$ cat src/rtl/uart_tx.sv
// UART transmitter: one word per Data_Valid handshake, sent as start bit, LSB-first data,
// optional parity and one stop bit, each held for Prescale clock cycles.
module uart_tx #(
  parameter int out_width = 8
) (
  input  logic                 Clk,
  input  logic                 Rst,
  input  logic [out_width-1:0] P_DATA,
  input  logic                 Data_Valid,
  input  logic                 Parity_EN,
  input  logic                 Parity_type,
  input  logic [3:0]           Prescale,
  output logic                 TX_OUT,
  output logic                 Busy
);

  // state  | meaning
  // IDLE   | line high, waiting for Data_Valid
  // START  | start bit (low)
  // DATA   | data bits, LSB first, from the shift register
  // PARITY | parity of the latched word
  // STOP   | stop bit (high); Busy drops at its final edge

  localparam int IW = (out_width > 1) ? $clog2(out_width) : 1;
  localparam logic [IW-1:0] LAST_BIT = IW'(out_width - 1);

  typedef enum logic [2:0] {IDLE, START, DATA, PARITY, STOP} state_t;

  state_t               state, state_nxt;
  logic [3:0]           cyc, cyc_nxt;
  logic [3:0]           per, per_nxt;
  logic [IW-1:0]        idx, idx_nxt;
  logic [out_width-1:0] shreg, shreg_nxt;
  logic                 par_en, par_en_nxt;
  logic                 par_bit, par_bit_nxt;
  logic                 tx_nxt, busy_nxt;
  logic                 wrap;

  // per is forced non-zero at accept, so per-1 is a valid last-cycle index
  assign wrap = (cyc == per - 4'd1);

  always_ff @(posedge Clk or negedge Rst) begin
    if (!Rst) begin
      state   <= IDLE;
      cyc     <= '0;
      per     <= '0;
      idx     <= '0;
      shreg   <= '0;
      par_en  <= 1'b0;
      par_bit <= 1'b0;
      TX_OUT  <= 1'b1;
      Busy    <= 1'b0;
    end else begin
      state   <= state_nxt;
      cyc     <= cyc_nxt;
      per     <= per_nxt;
      idx     <= idx_nxt;
      shreg   <= shreg_nxt;
      par_en  <= par_en_nxt;
      par_bit <= par_bit_nxt;
      TX_OUT  <= tx_nxt;
      Busy    <= busy_nxt;
    end
  end

  always_comb begin
    state_nxt   = state;
    cyc_nxt     = cyc;
    per_nxt     = per;
    idx_nxt     = idx;
    shreg_nxt   = shreg;
    par_en_nxt  = par_en;
    par_bit_nxt = par_bit;
    tx_nxt      = TX_OUT;
    busy_nxt    = Busy;

    if (state == IDLE) begin
      tx_nxt   = 1'b1;
      busy_nxt = 1'b0;
      if (Data_Valid) begin
        state_nxt   = START;
        shreg_nxt   = P_DATA;
        par_en_nxt  = Parity_EN;
        par_bit_nxt = (^P_DATA) ^ Parity_type;
        per_nxt     = (Prescale == 4'd0) ? 4'd1 : Prescale;
        cyc_nxt     = '0;
        idx_nxt     = '0;
        tx_nxt      = 1'b0;
        busy_nxt    = 1'b1;
      end
    end else if (!wrap) begin
      cyc_nxt = cyc + 4'd1;
    end else begin
      cyc_nxt = '0;
      case (state)
        START: begin
          state_nxt = DATA;
          tx_nxt    = shreg[0];
        end
        DATA: begin
          if (idx == LAST_BIT) begin
            if (par_en) begin
              state_nxt = PARITY;
              tx_nxt    = par_bit;
            end else begin
              state_nxt = STOP;
              tx_nxt    = 1'b1;
            end
          end else begin
            idx_nxt   = idx + 1'b1;
            shreg_nxt = shreg >> 1;
            tx_nxt    = shreg[1];
          end
        end
        PARITY: begin
          state_nxt = STOP;
          tx_nxt    = 1'b1;
        end
        STOP: begin
          state_nxt = IDLE;
          tx_nxt    = 1'b1;
          busy_nxt  = 1'b0;
        end
        default: begin
          state_nxt = IDLE;
          tx_nxt    = 1'b1;
          busy_nxt  = 1'b0;
        end
      endcase
    end
  end

endmodule
$ cat config.mk
export PLATFORM = asap7
export DESIGN_NAME = uart_tx
export DESIGN_NICKNAME = d
export VERILOG_FILES = /design/src/rtl/uart_tx.sv
export SDC_FILE = /design/constraint.sdc
export NUM_CORES = 1
export LEC_CHECK = 0
export BUFFER_PORTS_ARGS = -buffer_cell BUFx2_ASAP7_75t_R
export CORE_ASPECT_RATIO = 1.5
export CORE_MARGIN = 1
export CORE_UTILIZATION = 35
export CORNER = BC
export DETAILED_ROUTE_END_ITERATION = 6
export PLACE_DENSITY = 0.59
export SETUP_SLACK_MARGIN = 20.0
export SLEW_MARGIN = 15
export SYNTH_ARGS = -nofsm -noshare
export SYNTH_HDL_FRONTEND = slang
export SYNTH_SLANG_ARGS = --single-unit
$ cat constraint.sdc
# times in ps, capacitances in fF
create_clock -name Clk -period 320 [get_ports Clk]
set_clock_uncertainty 15 [all_clocks]
set_input_delay 64 -clock Clk [delete_from_list [all_inputs] [get_ports Clk]]
set_output_delay 64 -clock Clk [all_outputs]
set_load 2 [all_outputs]
==> impl_metrics.ini, run 1 <==
[cells_and_area]
fillerInstances = 374
drive_above_1_share_pct = 31.75
final_cell_area_sq_um = 29.13
area_growth_pct = 16.78
design.final.nets = 230
post_layout_utilization_of_the_core_pct = 41.40
antennaDiodeCount = 0
layout.cells.most_common_list = DFFASRHQNx1 (26), TIEHIx1 (26), BUFx2 (21), AO21x1 (16), INVx1 (15)

[sta]
post-route-min-period_ps = 237.1
finalMaxSlewViolations = 0
post-route-period-util_pct = 74.08
finalHoldViolCount = 0
slew_headroom_pct = 72.41
tightest_slew_ps = 88.30
setup_tns_ps = 0
highest_achievable_clock_rate_mhz = 4218
setup-violations-final = 0
rsz0062_at_grt = no

[route]
wirelength_um = 441
antenna_violating_nets_post_route = 0
dr_total_vias = 1634
detailedRoute.firstPassIterationCount = 2
drt-initial-drc-count = 24
drc = 0
route.detailed.wl_per_inst_um = 1.537
routed_via_density = 5.693

[clocking]
clk_latency_ps = 37
max-clock-path-buffers = 2
cts.htree.levels = 1
path_clk_slew_ps = 29
number_of_instances_resized_during_post_cts_repair = 0
cts_tree = done
cts.sink_count = 26
cts_buffers = 3
cts_root_buf = BUFx2
cts.hold.buffers_added = 0
cts_setup_buffers = 0

[yosys]
ys_ff_latch = 26
synthDistinctLibCells = 34
synth_seq_area_share_pct = 39.51
syn-cell-area_sq_um = 24.95
ys_warn_count = 1
post_synth.cell_area_avg_sq_um = 0.1450
syn_inst = 172

[placement]
postPlaceCellArea_sq_um = 28.91
count_of_buffers_from_port_buffering = 18
finalWeightedCongestion = 0.4996
dp_hpwl_um = 338.7

[critical_path]
bufs_and_invs_on_worst_path = 0
crit_path_cell_trace = AND3x2 -> XOR2x1 -> OA211x2 -> AO21x1 -> AO21x2
r2r_setup_slack_ps = 83
worst_ep_required_time_ps = 330
worstSetupStartpointType = flip-flop
crit_slowest_cell = DFFASRHQNx1
critical_path.top_delay_family = compound AO/OA/AOI/OAI gates
timing_worst_setup_path_type = reg2reg
crit_path_max_incr_delay_ps = 63
crit_arrival_ps = 247
crit_fanout = 10
endpoint_kind = flip-flop

[global_route]
grt_start_max_net_pins = 27
grt_overflow = 0
globalRouteTotalUtil_pct = 5.341
grt_pass1_vias = 1641
grt_first_pass_wirelength_um = 743

[floorplan]
die_h_um = 12.34
design.core.area_sq_um = 70.36
initial_utilization_pct = 35.45
boundary_pins = 19
design.die.area_sq_um = 109.7
die_w_um = 8.893
floorplan.rows = 38

[min_path]
holdCritPathClass = in2async

[flow_run]
cap_viol_max_count = 0

[run_status]
outcome = finished, final reports clean

[power_and_ir_drop]
power.density_nw_per_um2 = 5635
power_leakage_nw = 16.79
power.ir.vdd_worst_uv = 1442
==> metal layers <==
| layer | GRT usage, % | wire length (um) |
|---|---|---|
| M4 | 0.8371 | 27 |
| M6 | 0 | 0 |
| M3 | 11.85 | 233 |
| M5 | 1.748 | 14 |
| M7 | 0 | 0 |
| M2 | 11.39 | 167 |
==> kinds of logic after synthesis <==
logic type      after synthesis  synth area share [%]
compound gates               53                 24.49
buf+inv                      24                 5.845
other cells                   1                0.1753
flops                        26                 39.51
simple gates                 52                 19.40
xor+xnor                     16                 10.58
==> synthesized netlist by cell type <==
| master | instances | area [sq um] |
|---|---|---|
| DFFASRHQNx1 | 26 | 9.856 |
| AO21x1 | 16 | 1.400 |
| INVx1 | 15 | 0.6561 |
| NOR2x1 | 12 | 1.050 |
| OA211x2 | 12 | 1.400 |
| AND2x2 | 9 | 0.7873 |
| AOI21x1 | 9 | 1.050 |
| NAND2x1 | 7 | 0.6124 |
| XNOR2x2 | 7 | 1.123 |
| AND3x1 | 6 | 0.5249 |
| OR3x1 | 6 | 0.5249 |
| BUFx2 | 5 | 0.3645 |
| AND4x1 | 4 | 0.4082 |
| AO21x2 | 4 | 0.4082 |
| AO221x1 | 4 | 0.5832 |
| XOR2x2 | 4 | 0.6415 |
| OAI21x1 | 3 | 0.3499 |
| XNOR2x1 | 3 | 0.5249 |
| AND3x2 | 2 | 0.2041 |
| BUFx6f | 2 | 0.2916 |
| OR4x1 | 2 | 0.2041 |
| XOR2x1 | 2 | 0.3499 |
| AND2x4 | 1 | 0.1458 |
| AND4x2 | 1 | 0.1166 |
| AO211x2 | 1 | 0.2333 |
| AO222x2 | 1 | 0.1750 |
| AO32x1 | 1 | 0.1166 |
| AOI211x1 | 1 | 0.1750 |
| BUFx3 | 1 | 0.08748 |
| INVx2 | 1 | 0.05832 |
| NOR3x1 | 1 | 0.1604 |
| OA31x2 | 1 | 0.2187 |
| OR3x2 | 1 | 0.1021 |
| TIEHIx1 | 1 | 0.04374 |
==> metrics by stage <==
step | cells | hold WS (ps) | setup WS (ps) | power, W
final | 287 | 20.70 | 82.94 | 0.0001641
after CTS | 287 | 21.03 | 81.80 | 0.0001665
after detailed placement | 284 | 26.80 | 85.29 | 0.0001199
after global routing | 287 | 20.59 | 74.46 | 0.0001708
after global placement | 284 | 26.39 | 88.25 | 0.0001199
after floorplan | 197 | 23.21 | 107.2 | 0.0001101
==> area by class of cell <==
class | count | area [sq um] | area share, %
timing repair buffer | 19 | 1.400 | 4.805
multi-input combinational | 121 | 13.59 | 46.65
inverter | 16 | 0.7144 | 2.452
clock buffer | 3 | 0.2187 | 0.7508
tap | 76 | 2.216 | 7.608
tie | 26 | 1.137 | 3.904
sequential | 26 | 9.856 | 33.83
==> flip-flops by register name (all words and copies together), names as in the netlist <==
register and flops:
par_bit 1, par_en 1, TX_OUT 1, idx 3, state 3, cyc 4
per 4, Busy 1, shreg 8
==> worst register-to-register path, stage delays in order (launching register included) <==
cell         delay, ps
DFFASRHQNx1         63
AND3x2              34
XOR2x1              18
OA211x2             26
AO21x1              44
AO21x2              26
==> where the power goes <==
part           switching [W]  internal (W)  leakage (nW)  total (W)
Sequential                 0     0.0000910          3.12  0.0000910
Combinational      0.0000117     0.0000139          13.5  0.0000256
Clock              0.0000346     0.0000129         0.130  0.0000475
==> worst paths after layout <==
check | endpoint | startpoint | cells after the start
worst max register to register | shreg[7] | per[1] | 5
worst min register to register | idx[2] | idx[2] | 1
min in group Clk | per[2] | Prescale[2] | 2
max in group asynchronous | TX_OUT | Rst | 1
worst min-delay path | cyc[3] | Rst | 1
worst max-delay path | shreg[7] | per[1] | 5
(Power assumes the default switching activity.)
==> inputs of run 2 (changes only) <==
ABC_AREA = 1   (was default)
clock period = 235 ps   (was 320 ps; I/O delays follow)
==> impl_metrics.ini, run 2 <==
[cells_and_area]
storage_element_area_sq_um = 9.856
top_register = shreg
area_growth_pct = 22.74
post_layout_utilization_of_the_core_pct = 44.74
layout.cells.most_common_list = DFFASRHQNx1 (26), TIEHIx1 (26), NOR2x1 (25), INVx1 (24), AO21x1 (20)
fillerInstances = 434
largest_register_ffs = 8
antennaDiodeCount = 0
drive_above_1_share_pct = 30.97
final_cell_area_sq_um = 35.49
design.final.nets = 286
multiInputGateArea_sq_um = 16.61
biggestRegsByFlops = shreg x8, cyc x4, per x4

[critical_path]
crit_arrival_ps = 233
worstSetupStartpointType = flip-flop
timing_worst_setup_path_type = reg2reg
endpoint_kind = flip-flop
crit_fanout = 5
worst_ep_required_time_ps = 249
r2r_setup_slack_ps = 16
critical_path.reg2reg.endpoint = shreg[3]
r2r_cells = 9
crit-reg2reg-launch = per[2]

[clocking]
path_clk_slew_ps = 21
cts_buffers = 3
cts.sink_count = 26
cts_root_buf = BUFx4
max-clock-path-buffers = 2
cts_tree = done
cts.htree.levels = 1
clk_latency_ps = 41

[yosys]
most_numerous_cell_in_the_yosys_netlist = DFFASRHQNx1
post-synth-top-area-cell = DFFASRHQNx1
syn_inst = 208
yosysTopAreaCellShare_pct = 34.09
combinational_family_with_the_most_area_after_synthesis = simple AND/OR/NAND/NOR gates
ys_warn_count = 1
synth_compound_area_share_pct = 17.15
yosys_most_used_dff = DFFASRHQNx1
post_synth.cell_area_avg_sq_um = 0.1390
synth_seq_area_share_pct = 34.09
netlist_top_cells_count = DFFASRHQNx1 (26), NOR2x1 (25), INVx1 (24), AO21x1 (20), OAI21x1 (18)
synth-async-reset-ratio_pct = 100.0
ys_ff_latch = 26
synth_adder_area_share_pct = 0
syn-cell-area_sq_um = 28.91
basic_gate_share_of_the_synthesized_area_counting_and_or_nand_and_nor_cells_pct = 31.11
netlist_top_cells_area = DFFASRHQNx1 (34%), NAND3x1 (7.8%), NOR2x1 (7.6%), OAI21x1 (7.3%), AO21x1 (6.1%)
synth_xor_xnor_area_share_pct = 8.976
synthDistinctLibCells = 28

[sta]
final_critical_path_setup_slack_ps = 15.74
finalMaxSlewViolations = 0
rsz0062_at_grt = yes
timing.hold.ws_ps = 1.129
tightest_slew_ps = 90.38
post-route-period-util_pct = 93.30
post-route-min-period_ps = 219.3
finalHoldViolCount = 0
highest_achievable_clock_rate_mhz = 4561
slew_headroom_pct = 71.76
setup-violations-final = 0

[route]
wl_m3_um = 257
drc = 0
route.detailed.wl_per_inst_um = 1.348
detailedRoute.firstPassIterationCount = 3
detailroute.wirelength.m4_um = 26
antenna_violating_nets_post_route = 0
dr_total_vias = 1836
drt-initial-drc-count = 18
wirelength_um = 469
routed_via_density = 5.276
m2_length_um = 175

[placement]
finalWeightedCongestion = 0.5123
count_of_buffers_from_port_buffering = 18
detailedPlace.worstSlack_ps = 8.839
postPlaceCellArea_sq_um = 34.00
dp_hpwl_um = 366.7

[power_and_ir_drop]
power.ir.vdd_worst_uv = 2303
seq_power_share_pct = 46.4
internal_power_w = 0.0001863
power_leakage_nw = 22.82
p_clk_share_pct = 40.4
comb_power_share_pct = 13.2
power.share.switching_pct = 26.77
power.density_nw_per_um2 = 7170
power.switching_w = 0.00006812
post-layout-total-power_w = 0.0002545

[global_route]
grt_start_max_net_pins = 27
grt_pass1_vias = 1785
grt_overflow = 0
grt_first_pass_wirelength_um = 794
globalRouteTotalUtil_pct = 4.903

[floorplan]
floorplan.rows = 40
boundary_pins = 19
design.die.area_sq_um = 123.7
design.core.area_sq_um = 79.32
die_h_um = 13.13
initial_utilization_pct = 36.45
die_w_um = 9.420

[run_status]
outcome = finished, final reports clean

[min_path]
holdCritPathClass = in2async

[flow_run]
cap_viol_max_count = 0
[run 2: cell types whose count changed after synthesis, sizes merged, moves of 7 or more]
cell,delta
NAND2,+19
NAND3,+15
NOR2,+15
OAI21,+15
INV,+13
OA211,-11
OR3,-7
[run 2: kinds of logic after synthesis]
group	Yosys count
AND/OR/NAND/NOR	80
XOR/XNOR	16
flip-flops	26
AO/OA/AOI/OAI	47
buffers and inverters	38
other	1
[run 2: timing repair]
item	in CTS	in global routing
setup buffers	3	5
pin swaps	8	3
hold buffers	0	0
setup endpoints to repair	13	16
gates resized for setup	5	4
endpoints found under the hold margin	0	0
[run 2: worst max-delay path by stage]
stage	slack [ps]	start	endpoint
CTS	16	per[2]	shreg[3]
finish	16	per[2]	shreg[3]
detailed placement	9	per[2]	shreg[6]
global route	10	per[2]	shreg[3]
global placement	11	per[2]	shreg[6]
floorplan	-0.5	per[2]	idx[0]
[run 2: layout make-up]
type	count	area share [%]
Timing Repair Buffer	40	10.44
Tap cell	80	6.574
Inverter	29	3.862
Tie cell	26	3.205
Sequential cell	26	27.77
Clock buffer	4	1.356
Multi-Input combinational cell	143	46.80
[run 2: critical path, cell delays in order, from the launching register on]
cell         delay, ps
DFFASRHQNx1         58
AOI21x1             24
INVx3               10
NAND2x2              9
XOR2x1              18
OAI21x1             13
NAND2x2             19
BUFx6f              18
OAI21x1             10
NAND2x2              9
[run 2: power groups by stage]
stage	logic (W)	clock network [W]	registers [W]
2_1_floorplan	0.0000211	0	0.000122
3_3_place_gp	0.0000337	0	0.000122
3_5_place_dp	0.0000339	0	0.000122
4_1_cts	0.0000340	0.000104	0.000118
5_1_grt	0.0000357	0.000109	0.000118
6_report	0.0000335	0.000103	0.000118
[run 2: through the flow]
step	TNS, ps	cells
2_1_floorplan	-3.206	233
3_3_place_gp	0	336
3_5_place_dp	0	336
4_1_cts	0	343
5_1_grt	0	348
6_report	0	348
[run 2: per-layer routing]
metal,up-vias,GRT usage [%],share of wire (%)
M3,60,10.71,55
M4,10,1.268,5.5
M7,-,0,0
M1,750,-,-
M5,0,1.326,2.1
M6,0,0,0
M2,1016,10.30,37
==> inputs of run 3 (changes only) <==
PLACE_DENSITY = 0.61   (was 0.59)
==> impl_metrics.ini, run 3 (synthesis results as in run 2) <==
[global_route]
grt_start_max_net_pins = 27
grt_overflow = 0
globalRouteTotalUtil_pct = 4.994
grt_first_pass_wirelength_um = 804
grt_pass1_vias = 1828

[sta]
highest_achievable_clock_rate_mhz = 4644
post-route-period-util_pct = 91.63
finalHoldViolCount = 0
final_critical_path_setup_slack_ps = 19.67
rsz0062_at_grt = yes
finalMaxSlewViolations = 0
tightest_slew_ps = 93.76
post-route-min-period_ps = 215.3
slew_headroom_pct = 70.70
setup-violations-final = 0
setup_tns_ps = 0

[cells_and_area]
drive_above_1_share_pct = 31.84
storage_element_area_sq_um = 9.856
design.final.nets = 286
largest_register_ffs = 8
multiInputGateArea_sq_um = 16.81
layout.cells.most_common_list = DFFASRHQNx1 (26), TIEHIx1 (26), INVx1 (24), NOR2x1 (24), AO21x1 (20)
post_layout_utilization_of_the_core_pct = 44.63
area_growth_pct = 22.44
top_register = shreg
antennaDiodeCount = 0
biggestRegsByFlops = shreg x8, cyc x4, per x4
fillerInstances = 434

[critical_path]
crit_fanout = 8
worst_ep_required_time_ps = 248
worstSetupStartpointType = flip-flop
timing_worst_setup_path_type = reg2reg
endpoint_kind = flip-flop
crit_arrival_ps = 229

[floorplan]
design.die.area_sq_um = 123.7
floorplan.rows = 40
die_w_um = 9.420
die_h_um = 13.13
boundary_pins = 19
initial_utilization_pct = 36.45
design.core.area_sq_um = 79.32

[clocking]
cts_buffers = 3
path_clk_slew_ps = 21
clk_latency_ps = 41
cts_root_buf = BUFx4
cts.sink_count = 26
cts_tree = done
cts.hold.buffers_added = 0
max-clock-path-buffers = 2
cts.htree.levels = 1

[power_and_ir_drop]
power_leakage_nw = 22.67
post-layout-total-power_w = 0.0002338
power.ir.vdd_worst_uv = 2167
power.density_nw_per_um2 = 6605

[route]
highest_layer = M5
wirelength_um = 491
m2_length_um = 179
route.detailed.wl_per_inst_um = 1.415
antenna_violating_nets_post_route = 0
drc = 0
drt-initial-drc-count = 23
detailroute.wirelength.m4_um = 27
dr_total_vias = 1794
routed_via_density = 5.170
wl_m3_um = 275
detailedRoute.firstPassIterationCount = 3

[placement]
detailedPlace.worstSlack_ps = 3.557
dp_hpwl_um = 365.6
finalWeightedCongestion = 0.5043
count_of_buffers_from_port_buffering = 18

[min_path]
holdCritPathClass = in2async

[run_status]
outcome = finished, final reports clean

[flow_run]
cap_viol_max_count = 0
run 3: cell count changes in the layout (fill, tap and decap cells not counted), sizes merged:
cell	before	now
INV	29	30
BUF	44	42
run 3: final timing paths:
check                            start  endpoint  slack (ps)  cells past startpoint
min reg2reg                       Busy      Busy          23                      1
max                             per[1]  state[0]          20                     10
min                                Rst  shreg[2]           1                      1
max in group asynchronous          Rst    TX_OUT         160                      1
max reg2reg                     per[1]  state[0]          20                     10
min in group Clk           Prescale[2]    per[2]           2                      2
run 3: metal layers:
metal | up-vias | track usage [%]
M7 | - | 0
M4 | 10 | 1.368
M2 | 989 | 10.42
M3 | 47 | 10.96
M6 | 0 | 0
M5 | 0 | 1.293
M1 | 748 | -
run 3: power breakdown:
group	internal [W]	switching [W]
combinational	0.0000181	0.0000155
sequential	0.000118	0
clock	0.0000311	0.0000508
total	0.000167	0.0000663
run 3: cell type report:
cell class                      count  share of cell area [%]
Timing Repair inverter              1                  0.1647
Sequential cell                    26                   27.84
Inverter                           29                   3.872
Multi-Input combinational cell    143                   47.49
Tap cell                           80                   6.590
Tie cell                           26                   3.213
Clock buffer                        3                  0.8649
Timing Repair Buffer               39                   9.967
run 3: repair_timing:
item	4_1_cts	5_1_grt
cloned	1	1
endpoints found under the setup margin	15	16
setup buffers	5	4
pin swaps	8	2
gates resized for setup	4	5
run 3: stage by stage:
stage	hold WS, ps	std cells	area, sq um
floorplan	6.208	233	30.06
global placement	23.53	333	33.74
detailed placement	24.06	333	33.74
CTS	2.589	342	34.70
global route	0.8783	347	35.40
finish	1.318	347	35.40
run 3: worst max-delay path, stage by stage, from the launching register on:
cell and delay [ps]:
DFFASRHQNx1 45, BUFx6f 19, XOR2x1 21, NAND2x1 16, NAND2x2 9, NAND2x2 10, OAI21x1 12, NAND2x2 13
BUFx6f 19, OAI21x1 11, NAND2x2 8
